<file path="src/rtl/id_pkg.sv">
// Shared definitions for the instruction-decode stage: opcodes, ALU
// operation encodings, instruction field positions and the control bundle.
package id_pkg;

  // Instruction field bit positions
  localparam int OPC_HI = 31;
  localparam int OPC_LO = 28;
  localparam int RD_HI  = 27;
  localparam int RD_LO  = 24;
  localparam int RS1_HI = 23;
  localparam int RS1_LO = 20;
  localparam int RS2_HI = 19;
  localparam int RS2_LO = 16;
  localparam int IMM_HI = 15;
  localparam int IMM_LO = 0;

  typedef enum logic [3:0] {
    OP_NOP   = 4'h0,
    OP_RTYPE = 4'h1,
    OP_ADDI  = 4'h2,
    OP_LW    = 4'h3,
    OP_SW    = 4'h4,
    OP_BEQ   = 4'h5
  } opcode_e;

  typedef enum logic [1:0] {
    ALU_ADD = 2'b00,
    ALU_SUB = 2'b01,
    ALU_RT  = 2'b10
  } alu_op_e;

  // Control fields carried into ID/EX; all-zero is a bubble
  typedef struct packed {
    alu_op_e alu_op;
    logic    alu_src;
    logic    mr;
    logic    mw;
    logic    mreg;
    logic    en_rw;
  } ctrl_t;

endpackage

</file>
<file path="src/rtl/id_issue_stage_if.sv">
// Bus between the IF/ID side (plus hazard/write-back inputs) and the
// decode stage outputs feeding the ID/EX register.
interface id_issue_stage_if #(
  parameter int DW    = 32,
  parameter int AW    = 4,
  parameter int CNT_W = 32
);
  logic [31:0]    pc_in;
  logic [31:0]    instr;
  logic           if_valid;
  logic           ex_mr;
  logic [AW-1:0]  ex_wn;
  logic           flush;
  logic           wb_en;
  logic [AW-1:0]  wb_wn;
  logic [DW-1:0]  wb_data;

  logic [31:0]    pc_out;
  logic [DW-1:0]  RD1;
  logic [DW-1:0]  RD2;
  logic [DW-1:0]  Imm;
  logic [AW-1:0]  RN1;
  logic [AW-1:0]  RN2;
  logic [AW-1:0]  WN;
  logic [1:0]     ALUOp;
  logic           ALUSrc;
  logic           MR;
  logic           MW;
  logic           MReg;
  logic           EnRW;
  logic           stall;
  logic           illegal_seen;
  logic [CNT_W-1:0] stall_count;

  // Driver of instructions / pipeline context
  modport master (
    output pc_in, instr, if_valid, ex_mr, ex_wn, flush, wb_en, wb_wn, wb_data,
    input  pc_out, RD1, RD2, Imm, RN1, RN2, WN, ALUOp, ALUSrc, MR, MW, MReg,
           EnRW, stall, illegal_seen, stall_count
  );

  // Decode stage
  modport slave (
    input  pc_in, instr, if_valid, ex_mr, ex_wn, flush, wb_en, wb_wn, wb_data,
    output pc_out, RD1, RD2, Imm, RN1, RN2, WN, ALUOp, ALUSrc, MR, MW, MReg,
           EnRW, stall, illegal_seen, stall_count
  );
endinterface

</file>
<file path="src/rtl/regfile_2r1w.sv">
// Two-read, one-write register file; r0 is hardwired to zero and reads
// see a same-cycle write-back (write-through bypass).
module regfile_2r1w #(
  parameter int DW   = 32,
  parameter int NREG = 16,
  parameter int AW   = $clog2(NREG)
) (
  input  logic          clk,
  input  logic          reset,
  input  logic          we_i,
  input  logic [AW-1:0] wa_i,
  input  logic [DW-1:0] wd_i,
  input  logic [AW-1:0] ra1_i,
  input  logic [AW-1:0] ra2_i,
  output logic [DW-1:0] rd1_o,
  output logic [DW-1:0] rd2_o
);

  logic [DW-1:0] mem_q [NREG];

  // Storage update: clear everything on reset, otherwise accept non-r0 writes
  always_ff @(posedge clk) begin
    // NOTE: the whole array is reset because architectural register state
    // must be zero after reset; this forces flops rather than a RAM macro.
    if (reset) begin
      mem_q <= '{default: '0};
    end else if (we_i && (wa_i != '0)) begin
      mem_q[wa_i] <= wd_i;
    end
  end

  // Combinational reads with r0 forced to zero and write-back bypass
  always_comb begin
    rd1_o = mem_q[ra1_i];
    rd2_o = mem_q[ra2_i];
    if (we_i && (wa_i == ra1_i)) rd1_o = wd_i;
    if (we_i && (wa_i == ra2_i)) rd2_o = wd_i;
    if (ra1_i == '0) rd1_o = '0;
    if (ra2_i == '0) rd2_o = '0;
  end

endmodule

</file>
<file path="src/rtl/id_issue_stage.sv">
// Instruction-decode stage: decodes IF/ID, reads operands, detects
// load-use hazards, inserts bubbles and tracks illegal/stall status.
module id_issue_stage
  import id_pkg::*;
#(
  parameter int DW    = 32,
  parameter int NREG  = 16,
  parameter int CNT_W = 32
) (
  input logic         clk,
  input logic         reset,
  id_issue_stage_if.slave bus
);

  localparam int AW = $clog2(NREG);

  logic [3:0]    opcode;
  logic [AW-1:0] rd, rs1, rs2;
  ctrl_t         dec_ctrl;
  logic [AW-1:0] wn_dec;
  logic          use_rs1, use_rs2, illegal;
  logic          load_use, stall, bubble;

  logic             illegal_seen_q;
  logic [CNT_W-1:0] stall_count_q;

  assign opcode = bus.instr[OPC_HI:OPC_LO];
  assign rd     = bus.instr[RD_HI:RD_LO];
  assign rs1    = bus.instr[RS1_HI:RS1_LO];
  assign rs2    = bus.instr[RS2_HI:RS2_LO];

  // Opcode decode into control bundle, destination and source-use flags
  always_comb begin
    // NOTE: every output gets a default first so no path leaves it unassigned
    // and no latch is inferred.
    dec_ctrl = '0;
    wn_dec   = '0;
    use_rs1  = 1'b0;
    use_rs2  = 1'b0;
    illegal  = 1'b0;
    case (opcode)
      OP_NOP: ;
      OP_RTYPE: begin
        dec_ctrl.alu_op = ALU_RT;
        dec_ctrl.en_rw  = 1'b1;
        wn_dec  = rd;
        use_rs1 = 1'b1;
        use_rs2 = 1'b1;
      end
      OP_ADDI: begin
        dec_ctrl.alu_src = 1'b1;
        dec_ctrl.en_rw   = 1'b1;
        wn_dec  = rd;
        use_rs1 = 1'b1;
      end
      OP_LW: begin
        dec_ctrl.alu_src = 1'b1;
        dec_ctrl.mr      = 1'b1;
        dec_ctrl.mreg    = 1'b1;
        dec_ctrl.en_rw   = 1'b1;
        wn_dec  = rd;
        use_rs1 = 1'b1;
      end
      OP_SW: begin
        dec_ctrl.alu_src = 1'b1;
        dec_ctrl.mw      = 1'b1;
        use_rs1 = 1'b1;
        use_rs2 = 1'b1;
      end
      OP_BEQ: begin
        dec_ctrl.alu_op = ALU_SUB;
        use_rs1 = 1'b1;
        use_rs2 = 1'b1;
      end
      default: illegal = 1'b1;
    endcase
  end

  // A load in EX whose destination feeds this instruction must hold one cycle;
  // a taken-branch flush discards the instruction so it never stalls.
  assign load_use = bus.if_valid && bus.ex_mr && (bus.ex_wn != '0) &&
                    ((use_rs1 && (bus.ex_wn == rs1)) ||
                     (use_rs2 && (bus.ex_wn == rs2)));
  assign stall  = load_use && !bus.flush && !reset;
  assign bubble = reset || !bus.if_valid || bus.flush || stall;

  regfile_2r1w #(.DW(DW), .NREG(NREG), .AW(AW)) u_rf (
    .clk   (clk),
    .reset (reset),
    .we_i  (bus.wb_en),
    .wa_i  (bus.wb_wn),
    .wd_i  (bus.wb_data),
    .ra1_i (rs1),
    .ra2_i (rs2),
    .rd1_o (bus.RD1),
    .rd2_o (bus.RD2)
  );

  // Status: sticky illegal flag and saturating stall counter
  always_ff @(posedge clk) begin
    // NOTE: state registers use non-blocking assignments so every flop samples
    // pre-edge values regardless of statement order.
    if (reset) begin
      illegal_seen_q <= 1'b0;
      stall_count_q  <= '0;
    end else begin
      if (bus.if_valid && !bus.flush && !stall && illegal)
        illegal_seen_q <= 1'b1;
      if (stall && (stall_count_q != {CNT_W{1'b1}}))
        stall_count_q <= stall_count_q + CNT_W'(1);
    end
  end

  assign bus.pc_out       = bus.pc_in;
  assign bus.Imm          = {{(DW-16){bus.instr[IMM_HI]}}, bus.instr[IMM_HI:IMM_LO]};
  assign bus.RN1          = rs1;
  assign bus.RN2          = rs2;
  assign bus.WN           = wn_dec;
  assign bus.ALUOp        = bubble ? ALU_ADD : dec_ctrl.alu_op;
  assign bus.ALUSrc       = !bubble && dec_ctrl.alu_src;
  assign bus.MR           = !bubble && dec_ctrl.mr;
  assign bus.MW           = !bubble && dec_ctrl.mw;
  assign bus.MReg         = !bubble && dec_ctrl.mreg;
  assign bus.EnRW         = !bubble && dec_ctrl.en_rw;
  assign bus.stall        = stall;
  assign bus.illegal_seen = illegal_seen_q;
  assign bus.stall_count  = stall_count_q;

endmodule
</file>
<file path="src/flat_wrapper.sv">
// flat-port wrapper written by rule: the top's interface ports become plain ports
module id_issue_stage_flat import id_pkg::*;
#(
  parameter int DW    = 32,
  parameter int NREG  = 16,
  parameter int CNT_W = 32
)
  (clk, reset, bus_pc_in, bus_instr, bus_if_valid, bus_ex_mr, bus_ex_wn, bus_flush, bus_wb_en, bus_wb_wn, bus_wb_data, bus_pc_out, bus_RD1, bus_RD2, bus_Imm, bus_RN1, bus_RN2, bus_WN, bus_ALUOp, bus_ALUSrc, bus_MR, bus_MW, bus_MReg, bus_EnRW, bus_stall, bus_illegal_seen, bus_stall_count);
  id_issue_stage_if #(.DW(DW), .CNT_W(CNT_W)) bus_i ();
  input logic clk;
  input logic reset;
  input wire logic [$bits(bus_i.pc_in)-1:0] bus_pc_in;
  input wire logic [$bits(bus_i.instr)-1:0] bus_instr;
  input wire logic [$bits(bus_i.if_valid)-1:0] bus_if_valid;
  input wire logic [$bits(bus_i.ex_mr)-1:0] bus_ex_mr;
  input wire logic [$bits(bus_i.ex_wn)-1:0] bus_ex_wn;
  input wire logic [$bits(bus_i.flush)-1:0] bus_flush;
  input wire logic [$bits(bus_i.wb_en)-1:0] bus_wb_en;
  input wire logic [$bits(bus_i.wb_wn)-1:0] bus_wb_wn;
  input wire logic [$bits(bus_i.wb_data)-1:0] bus_wb_data;
  output wire logic [$bits(bus_i.pc_out)-1:0] bus_pc_out;
  output wire logic [$bits(bus_i.RD1)-1:0] bus_RD1;
  output wire logic [$bits(bus_i.RD2)-1:0] bus_RD2;
  output wire logic [$bits(bus_i.Imm)-1:0] bus_Imm;
  output wire logic [$bits(bus_i.RN1)-1:0] bus_RN1;
  output wire logic [$bits(bus_i.RN2)-1:0] bus_RN2;
  output wire logic [$bits(bus_i.WN)-1:0] bus_WN;
  output wire logic [$bits(bus_i.ALUOp)-1:0] bus_ALUOp;
  output wire logic [$bits(bus_i.ALUSrc)-1:0] bus_ALUSrc;
  output wire logic [$bits(bus_i.MR)-1:0] bus_MR;
  output wire logic [$bits(bus_i.MW)-1:0] bus_MW;
  output wire logic [$bits(bus_i.MReg)-1:0] bus_MReg;
  output wire logic [$bits(bus_i.EnRW)-1:0] bus_EnRW;
  output wire logic [$bits(bus_i.stall)-1:0] bus_stall;
  output wire logic [$bits(bus_i.illegal_seen)-1:0] bus_illegal_seen;
  output wire logic [$bits(bus_i.stall_count)-1:0] bus_stall_count;
  assign bus_i.pc_in = bus_pc_in;
  assign bus_i.instr = bus_instr;
  assign bus_i.if_valid = bus_if_valid;
  assign bus_i.ex_mr = bus_ex_mr;
  assign bus_i.ex_wn = bus_ex_wn;
  assign bus_i.flush = bus_flush;
  assign bus_i.wb_en = bus_wb_en;
  assign bus_i.wb_wn = bus_wb_wn;
  assign bus_i.wb_data = bus_wb_data;
  assign bus_pc_out = bus_i.pc_out;
  assign bus_RD1 = bus_i.RD1;
  assign bus_RD2 = bus_i.RD2;
  assign bus_Imm = bus_i.Imm;
  assign bus_RN1 = bus_i.RN1;
  assign bus_RN2 = bus_i.RN2;
  assign bus_WN = bus_i.WN;
  assign bus_ALUOp = bus_i.ALUOp;
  assign bus_ALUSrc = bus_i.ALUSrc;
  assign bus_MR = bus_i.MR;
  assign bus_MW = bus_i.MW;
  assign bus_MReg = bus_i.MReg;
  assign bus_EnRW = bus_i.EnRW;
  assign bus_stall = bus_i.stall;
  assign bus_illegal_seen = bus_i.illegal_seen;
  assign bus_stall_count = bus_i.stall_count;
  id_issue_stage #(.DW(DW), .NREG(NREG), .CNT_W(CNT_W)) u_core (.clk(clk), .reset(reset), .bus(bus_i));
endmodule
</file>
<file path="config.mk">
export PLATFORM = asap7
export DESIGN_NAME = id_issue_stage_flat
export DESIGN_NICKNAME = d
export VERILOG_FILES = /design/src/rtl/id_pkg.sv /design/src/rtl/id_issue_stage_if.sv /design/src/rtl/regfile_2r1w.sv /design/src/rtl/id_issue_stage.sv /design/src/flat_wrapper.sv
export SDC_FILE = /design/constraint.sdc
export NUM_CORES = 2
export LEC_CHECK = 0
export ABC_AREA = 1
export BUFFER_PORTS_ARGS = -buffer_cell BUFx2_ASAP7_75t_R
export CAP_MARGIN = 0
export CELL_PAD_IN_SITES_DETAIL_PLACEMENT = 1
export CELL_PAD_IN_SITES_GLOBAL_PLACEMENT = 1
export CORE_MARGIN = 1.2
export CORE_UTILIZATION = 30
export CORNER = BC
export DETAILED_ROUTE_END_ITERATION = 8
export GPL_TIMING_DRIVEN = 0
export PLACE_DENSITY_LB_ADDON = 0.1
export SLEW_MARGIN = 20
export SYNTH_ARGS = -nofsm -noshare
export SYNTH_HDL_FRONTEND = slang
export SYNTH_HIERARCHICAL = 1
export SYNTH_MINIMUM_KEEP_SIZE = 0
export SYNTH_SLANG_ARGS = --single-unit
</file>
<file path="constraint.sdc">
# times in ps, capacitances in fF
create_clock -name clk -period 440 [get_ports clk]
set_input_delay 44 -clock clk [delete_from_list [all_inputs] [get_ports clk]]
set_output_delay 44 -clock clk [all_outputs]
set_load 2 [all_outputs]
</file>
# ---- Word-level counts from Yosys, hierarchy flattened
# Cells that the tools add are included.
dict set report word_totals {
  regBits 545
  inputBits 110
  output_inout_bits 181
  word_cells 97
}
dict set report op_classes {
  n_addsub 1
  magnitude_cmp 4
  eq_ne 10
  muxes 23
  bitwise_logic 3
  reduce_logical 38
}
# cell count
set ops {}
lappend ops {{$bwmux 512} 1}
lappend ops {{$mux 32} 9}
lappend ops {{$bmux 32 s4} 2}
lappend ops {{$demux 32 s4} 1}
lappend ops {{$add 32x1->32 const B} 1}
lappend ops {{$ne 32x32->1 const B} 1}
lappend ops {{$logic_and 1x1->1} 19}
lappend ops {{$eq 4x4->1} 4}
lappend ops {{$ge 5x5->1 const B} 3}
lappend ops {{$not 4->5} 3}
lappend ops {{$logic_not 4->1} 3}
lappend ops {{$reduce_or 3->1} 3}
lappend ops {{$eq 4x2->1 const B} 2}
lappend ops {{$eq 4x3->1 const B} 2}
lappend ops {{$reduce_bool 4->1} 2}
lappend ops {{$mux 1} 7}
lappend ops {{$reduce_or 6->1} 1}
lappend ops {{$logic_not 1->1} 5}
lappend ops {{$lt 5x1->1 const B} 1}
lappend ops {{$reduce_or 5->1} 1}
lappend ops {{$eq 4x1->1 const B} 1}
lappend ops {{$logic_or 1x1->1} 4}
lappend ops {{$mux 4} 1}
lappend ops {{$pmux 2 s2} 1}
lappend ops {{$mux 2} 1}

# ---- Depth between registers and ports, before layout
dict set report depth {
  depth_word 11
  ltp_mapped 11
  depth_no_buf 10
}

# ---- Modules after synthesis
# The synthesis kept the hierarchy.
# mod n_inst cells_each area_per_inst_um2 seq_area_each_um2
set modules_own_cells {}
lappend modules_own_cells {regfile_2r1w 1 3876 480.907 139.968}
lappend modules_own_cells {id_issue_stage 1 415 45.942 9.623}

# ---- Worst setup path after synthesis
# OpenSTA, ideal clock, no wires.
dict set report synth_path {
  kind {input to output}
  startpoint {in bus_instr[20]}
  endpoint {out bus_MReg}
  arrival_time_ps 191.0
  required_time_ps 396.0
  path_slack_ps 205.0
  cell_stages 9
  path_buffers 2
  path_cell_list {XNOR2x2 NAND2x1 NOR2x1 NAND2x1 AOI21x1 BUFx3 NOR2x1 AND3x1 BUFx2}
}
dict set report synth_between {
  elab_chain_cells 9
}
# element line_no
set synth_rtl {}
lappend synth_rtl {{start: declaration} flat_wrapper.sv:13} ;# input wire logic [$bits(bus_i.instr)-1:0] bus_instr;
lappend synth_rtl {{$eq 4x4->1} id_issue_stage.sv:82} ;# ((use_rs1 && (bus.ex_wn == rs1)) ||
lappend synth_rtl {{$logic_and 1x1->1} id_issue_stage.sv:82}
lappend synth_rtl {{$logic_or 1x1->1} id_issue_stage.sv:82}
lappend synth_rtl {{$logic_and 1x1->1} id_issue_stage.sv:81} ;# assign load_use = bus.if_valid && bus.ex_mr && (bus.ex_wn != '0) &&
lappend synth_rtl {{$logic_and 1x1->1 (2 in a row)} id_issue_stage.sv:84} ;# assign stall = load_use && !bus.flush && !reset;
lappend synth_rtl {{named net bus_stall} flat_wrapper.sv:34} ;# output wire logic [$bits(bus_i.stall)-1:0] bus_stall;
lappend synth_rtl {{$logic_or 1x1->1} id_issue_stage.sv:85} ;# assign bubble = reset || !bus.if_valid || bus.flush || stall;
lappend synth_rtl {{$logic_not 1->1} n/a}
lappend synth_rtl {{$logic_and 1x1->1} n/a}
lappend synth_rtl {{end: declaration} flat_wrapper.sv:32} ;# output wire logic [$bits(bus_i.MReg)-1:0] bus_MReg;
# The timed path passes the listed nets, and every way through them passes these cells.

# ---- Worst setup path after layout
dict set report layout_path {
  startpoint {in bus_instr[16]}
  endpoint {out bus_RD2[1]}
}
dict set report layout_between {
  elab_chain_cells 6
  elab_cells_between_ends 9
  cone_classes {eq/ne: 1; mux: 5; bitwise: 1; reduce/logical: 2}
}
# element line_no
set layout_rtl {}
lappend layout_rtl {{$not 4->5 (implied by the code)} regfile_2r1w.sv:35} ;# rd2_o = mem_q[ra2_i];
lappend layout_rtl {{$bmux 32 s4} regfile_2r1w.sv:35}
lappend layout_rtl {{$mux 32 (implied by the code) (2 in a row)} regfile_2r1w.sv:35}
lappend layout_rtl {{$mux 32} regfile_2r1w.sv:37} ;# if (we_i && (wa_i == ra2_i)) rd2_o = wd_i;
lappend layout_rtl {{$mux 32 (*)} regfile_2r1w.sv:39} ;# if (ra2_i == '0) rd2_o = '0;
lappend layout_rtl {{end: declaration} flat_wrapper.sv:23} ;# output wire logic [$bits(bus_i.RD2)-1:0] bus_RD2;
# Mark *: on every way between the ends. The rest lies on a longest branch, timed or not. The select of a mux whose other input is x is not followed.

==> run summary <==
The transition time of the tightest slew-check pin is 108 ps. The clock tree synthesis step divided the H-tree into 2 levels. The M4 demand-to-capacity share in global routing is 0.0203.

After synthesis, the largest family of logic cells by area is compound AO/OA/AOI/OAI gates. The average size of a mapped cell is 0.123 µm². The pin count of the biggest net entering global routing came out at 21. The minimum clock period came out at 328 ps. The final route contains 41.1k vias. The worst slew slack as a fraction of its limit is 0.663. The top fanout value on the critical path is 10. The kind of start point of the critical path is a primary input. The compound-cell area share of the yosys netlist came out at 0.412.

The delay of the slowest critical-path stage came out at 30 ps. The number of global-route vias before repair is 36.0k. Of the total synthesized cell area, the portion taken by full adders, half adders and majority gates is 0. After synthesis, the cell types taking the most area are DFFHQNx1 28%, AOI21x1 19%, OAI21x1 10%. The simple-gate share of the synthesized area is 0.185. The worst setup path is captured at an output pin. Setup repair after global routing left no endpoint under its margin. The die extent in y is 44.3 µm. The area of the mapped netlist came out at 527 µm².

The max-slew violation count is 0. The synthesis-to-layout area growth is 8.92%. The post-route fraction of the period consumed by the critical path came out at 0.744. The run finished with clean final reports. The total area inside the core boundary comes to 0.00174 mm². The clock latency reported for the late side of the worst-skew pair came out at 79 ps. The clock drives 513 sinks.

Of the synthesized area, sequential elements account for 0.284. The layer flagged by global routing as most heavily used is M2. In the global route stage, M3 resource usage came out at 0.245. The first-pass detailed-route iteration total is 4. The share of cells above drive strength 1 came out at 0.315. The HPWL after detailed placement is 16300 µm.

Summed over all cells, the static leakage comes to 0.352 µW. The overflow left after global routing came out at 0. After routing the design area is 574 µm².

The number of failing setup endpoints in the final timing report is 0. The detail-routed via count per cell is 8.17. Clock tree synthesis inserted a total of 35 buffers. The slowest stage of the critical path is the BUFx3 cell. The first global-routing pass estimated 27200 µm of wire. The area share of the largest cell type after synthesis is 0.284.

The number of nets produced by synthesis is 4401. The synthesized flop and latch total is 513. The biggest area contributor in the post-synthesis netlist is DFFHQNx1.

The starting utilization of the core area is 0.303. The die footprint came out at 0.00196 mm². The number of cells upsized or downsized after cts is 0.

For the worst setup path, the data arrival time is 284 ps. The tightest min-delay check is of the in2reg type. Counting stages on the worst path, the most repeated cell is BUFx3. The tree is rooted in a BUFx8.

The post-synthesis cell count is 4291. The final-report hold violation count came out at 0. The fmax came out at 3050 MHz. The number of antenna repair diodes is 0. The global-route track usage on M2 is 0.296. The worst clock skew came out at 5.02 ps. The number of warning messages in the yosys log is 34. The number of antenna-violating nets in the routed design came out at 0. The number of buffers on the longest clock path is 3. The number of placement rows came out at 154. The area share of xor/xnor cells in the synthesized design came out at 0.0110. The number of buffer cells added on primary ports came out at 240. The floorplan die width came out at 44.3 µm. The number of top-level pins is 291. The final layout contains 4728 nets. By startpoint and endpoint, the worst setup path is classified as in2out. The first routing iteration left 550 violations. Across the run, the number of max-cap violations was 0. For this run, the total global-route usage over all layers was measured as 0.120. The total detailed-routing wirelength is 20200 µm. The post-synthesis cell type count is 38. The detailed-route wire length per cell came out at 4.02 µm. For the worst setup path, the data required time is 396 ps. The CTS tree is built. The peak ir drop on the vdd network came out at 3.16 mV.

The clock transition at the registers of the reported paths came out at 14 ps. The cell area after placement is 556 µm². The total DRC errors in the routed layout came out at 0. The sum of negative setup slack came out at 0 ps. Power spread over the standard cell area amounts to 7650 mW/mm². Walking the worst path, the cells encountered are BUFx2, BUFx3, INVx3, BUFx3, BUFx3, NOR2x1, OAI21x1, AOI21x1, OAI21x1, AOI21x1, BUFx2.

The final weighted congestion in routability-driven placement came out at 0.609.
metal layers:
metal / routed length (µm) / up-vias
M3: 9720 / 1682
M6: 1 / 0
M7: 0 / -
M1: - / 15000
M2: 8910 / 24100
M5: 552 / 2
M4: 1050 / 324
final timing paths:
kind | cells past startpoint | end | from | slack (ps)
worst max-delay path | 11 | bus_RD2[1] | bus_instr[16] | 112
worst max register to register | 10 | u_core/bus.stall_count[29] | u_core/bus.stall_count[0] | 189
worst min-delay path | 3 | u_core/u_rf/mem_q[61] | bus_wb_data[29] | 13
worst min register to register | 1 | u_core/bus.stall_count[22] | u_core/bus.stall_count[22] | 41
cell families (layout without fill, tap and decap cells):
| logic type | count (synthesis) | in the layout |
|---|---|---|
| AO/OA/AOI/OAI | 1889 | 1889 |
| AND/OR/NAND/NOR | 1039 | 1039 |
| flip-flops | 513 | 513 |
| XOR/XNOR | 36 | 36 |
| buffers and inverters | 814 | 1168 |
per-stage QoR:
step	util	power, µW	setup slack (ps)	hold slack [ps]	std cells
finish	0.330	4390	112	12.8	5031
global route	0.330	4500	104	4.79	5031
CTS	0.330	4410	116	0.373	5031
detailed placement	0.319	2840	116	36.6	4917
global placement	0.319	2840	117	36.1	4917
floorplan	-	2580	205	35.3	4291
sequential cells by signal (all words and copies together) (netlist names):
register,cells
u_core/bus.stall_count,32
u_core/bus.illegal_seen,1
u_core/u_rf/mem_q,480
power by group:
| group | total [µW] | leakage (µW) | switching, µW | internal [µW] |
|---|---|---|---|---|
| Clock | 1600 | 0.0139 | 743 | 854 |
| Combinational | 934 | 0.254 | 616 | 318 |
| Sequential | 1860 | 0.0844 | 44.0 | 1810 |
layout make-up:
class,count,area (µm²)
Clock buffer,54,13.3
Multi-Input combinational cell,2964,321
Sequential cell,513,150
Fill cell,10000,1170
Clock inverter,10,1.31
Timing Repair Buffer,290,21.1
Inverter,340,15.3
Buffer,474,41.4
Tap cell,386,11.3
synth_stat cells:
library cell  count
AOI21x1         873
NAND2x1         518
DFFHQNx1        513
OAI21x1         465
NOR2x1          351
INVx1           321
BUFx2           292
OA211x2         256
OA21x2          225
BUFx3            88
AND2x2           58
BUFx6f           45
NAND3x1          41
AO21x1           40
XOR2x2           27
BUFx5            20
NAND2x2          19
AOI211x1         17
NOR2x2           17
BUFx4f           16
INVx2            16
AND3x1           15
OAI22x1          13
BUFx4            11
XNOR2x2           8
AND4x1            4
NAND3x2           4
NOR3x1            4
OR4x1             3
AND2x4            2
BUFx12f           2
AND4x2            1
INVx3             1
INVx4             1
INVx8             1
NOR3x2            1
OR3x1             1
XOR2x1            1
repair_timing:
action / 4_1_cts / 5_1_grt
hold endpoints to repair: 73 / 0
hold buffers: 50 / 0
setup buffers: 0 / 0
cell usage in the layout, fill, tap and decap left out, drive strengths merged:
master / count
AND2: 60
DFFHQN: 513
OA211: 256
OR4: 3
OA21: 225
CKINVDC: 1
AO21: 40
NAND3: 45
XNOR2: 8
AOI211: 17
AOI21: 873
INV: 349
XOR2: 28
OAI22: 13
AND3: 15
NOR3: 5
NAND2: 537
NOR2: 368
OAI21: 465
OR3: 1
BUF: 818
AND4: 5
critical path: cells and delay by family:
family          cells  cell delay, ps
compound gates      4              60
buf+inv             6             131
simple gates        1              16
No activity file was read; power rests on OpenSTA's default activity.
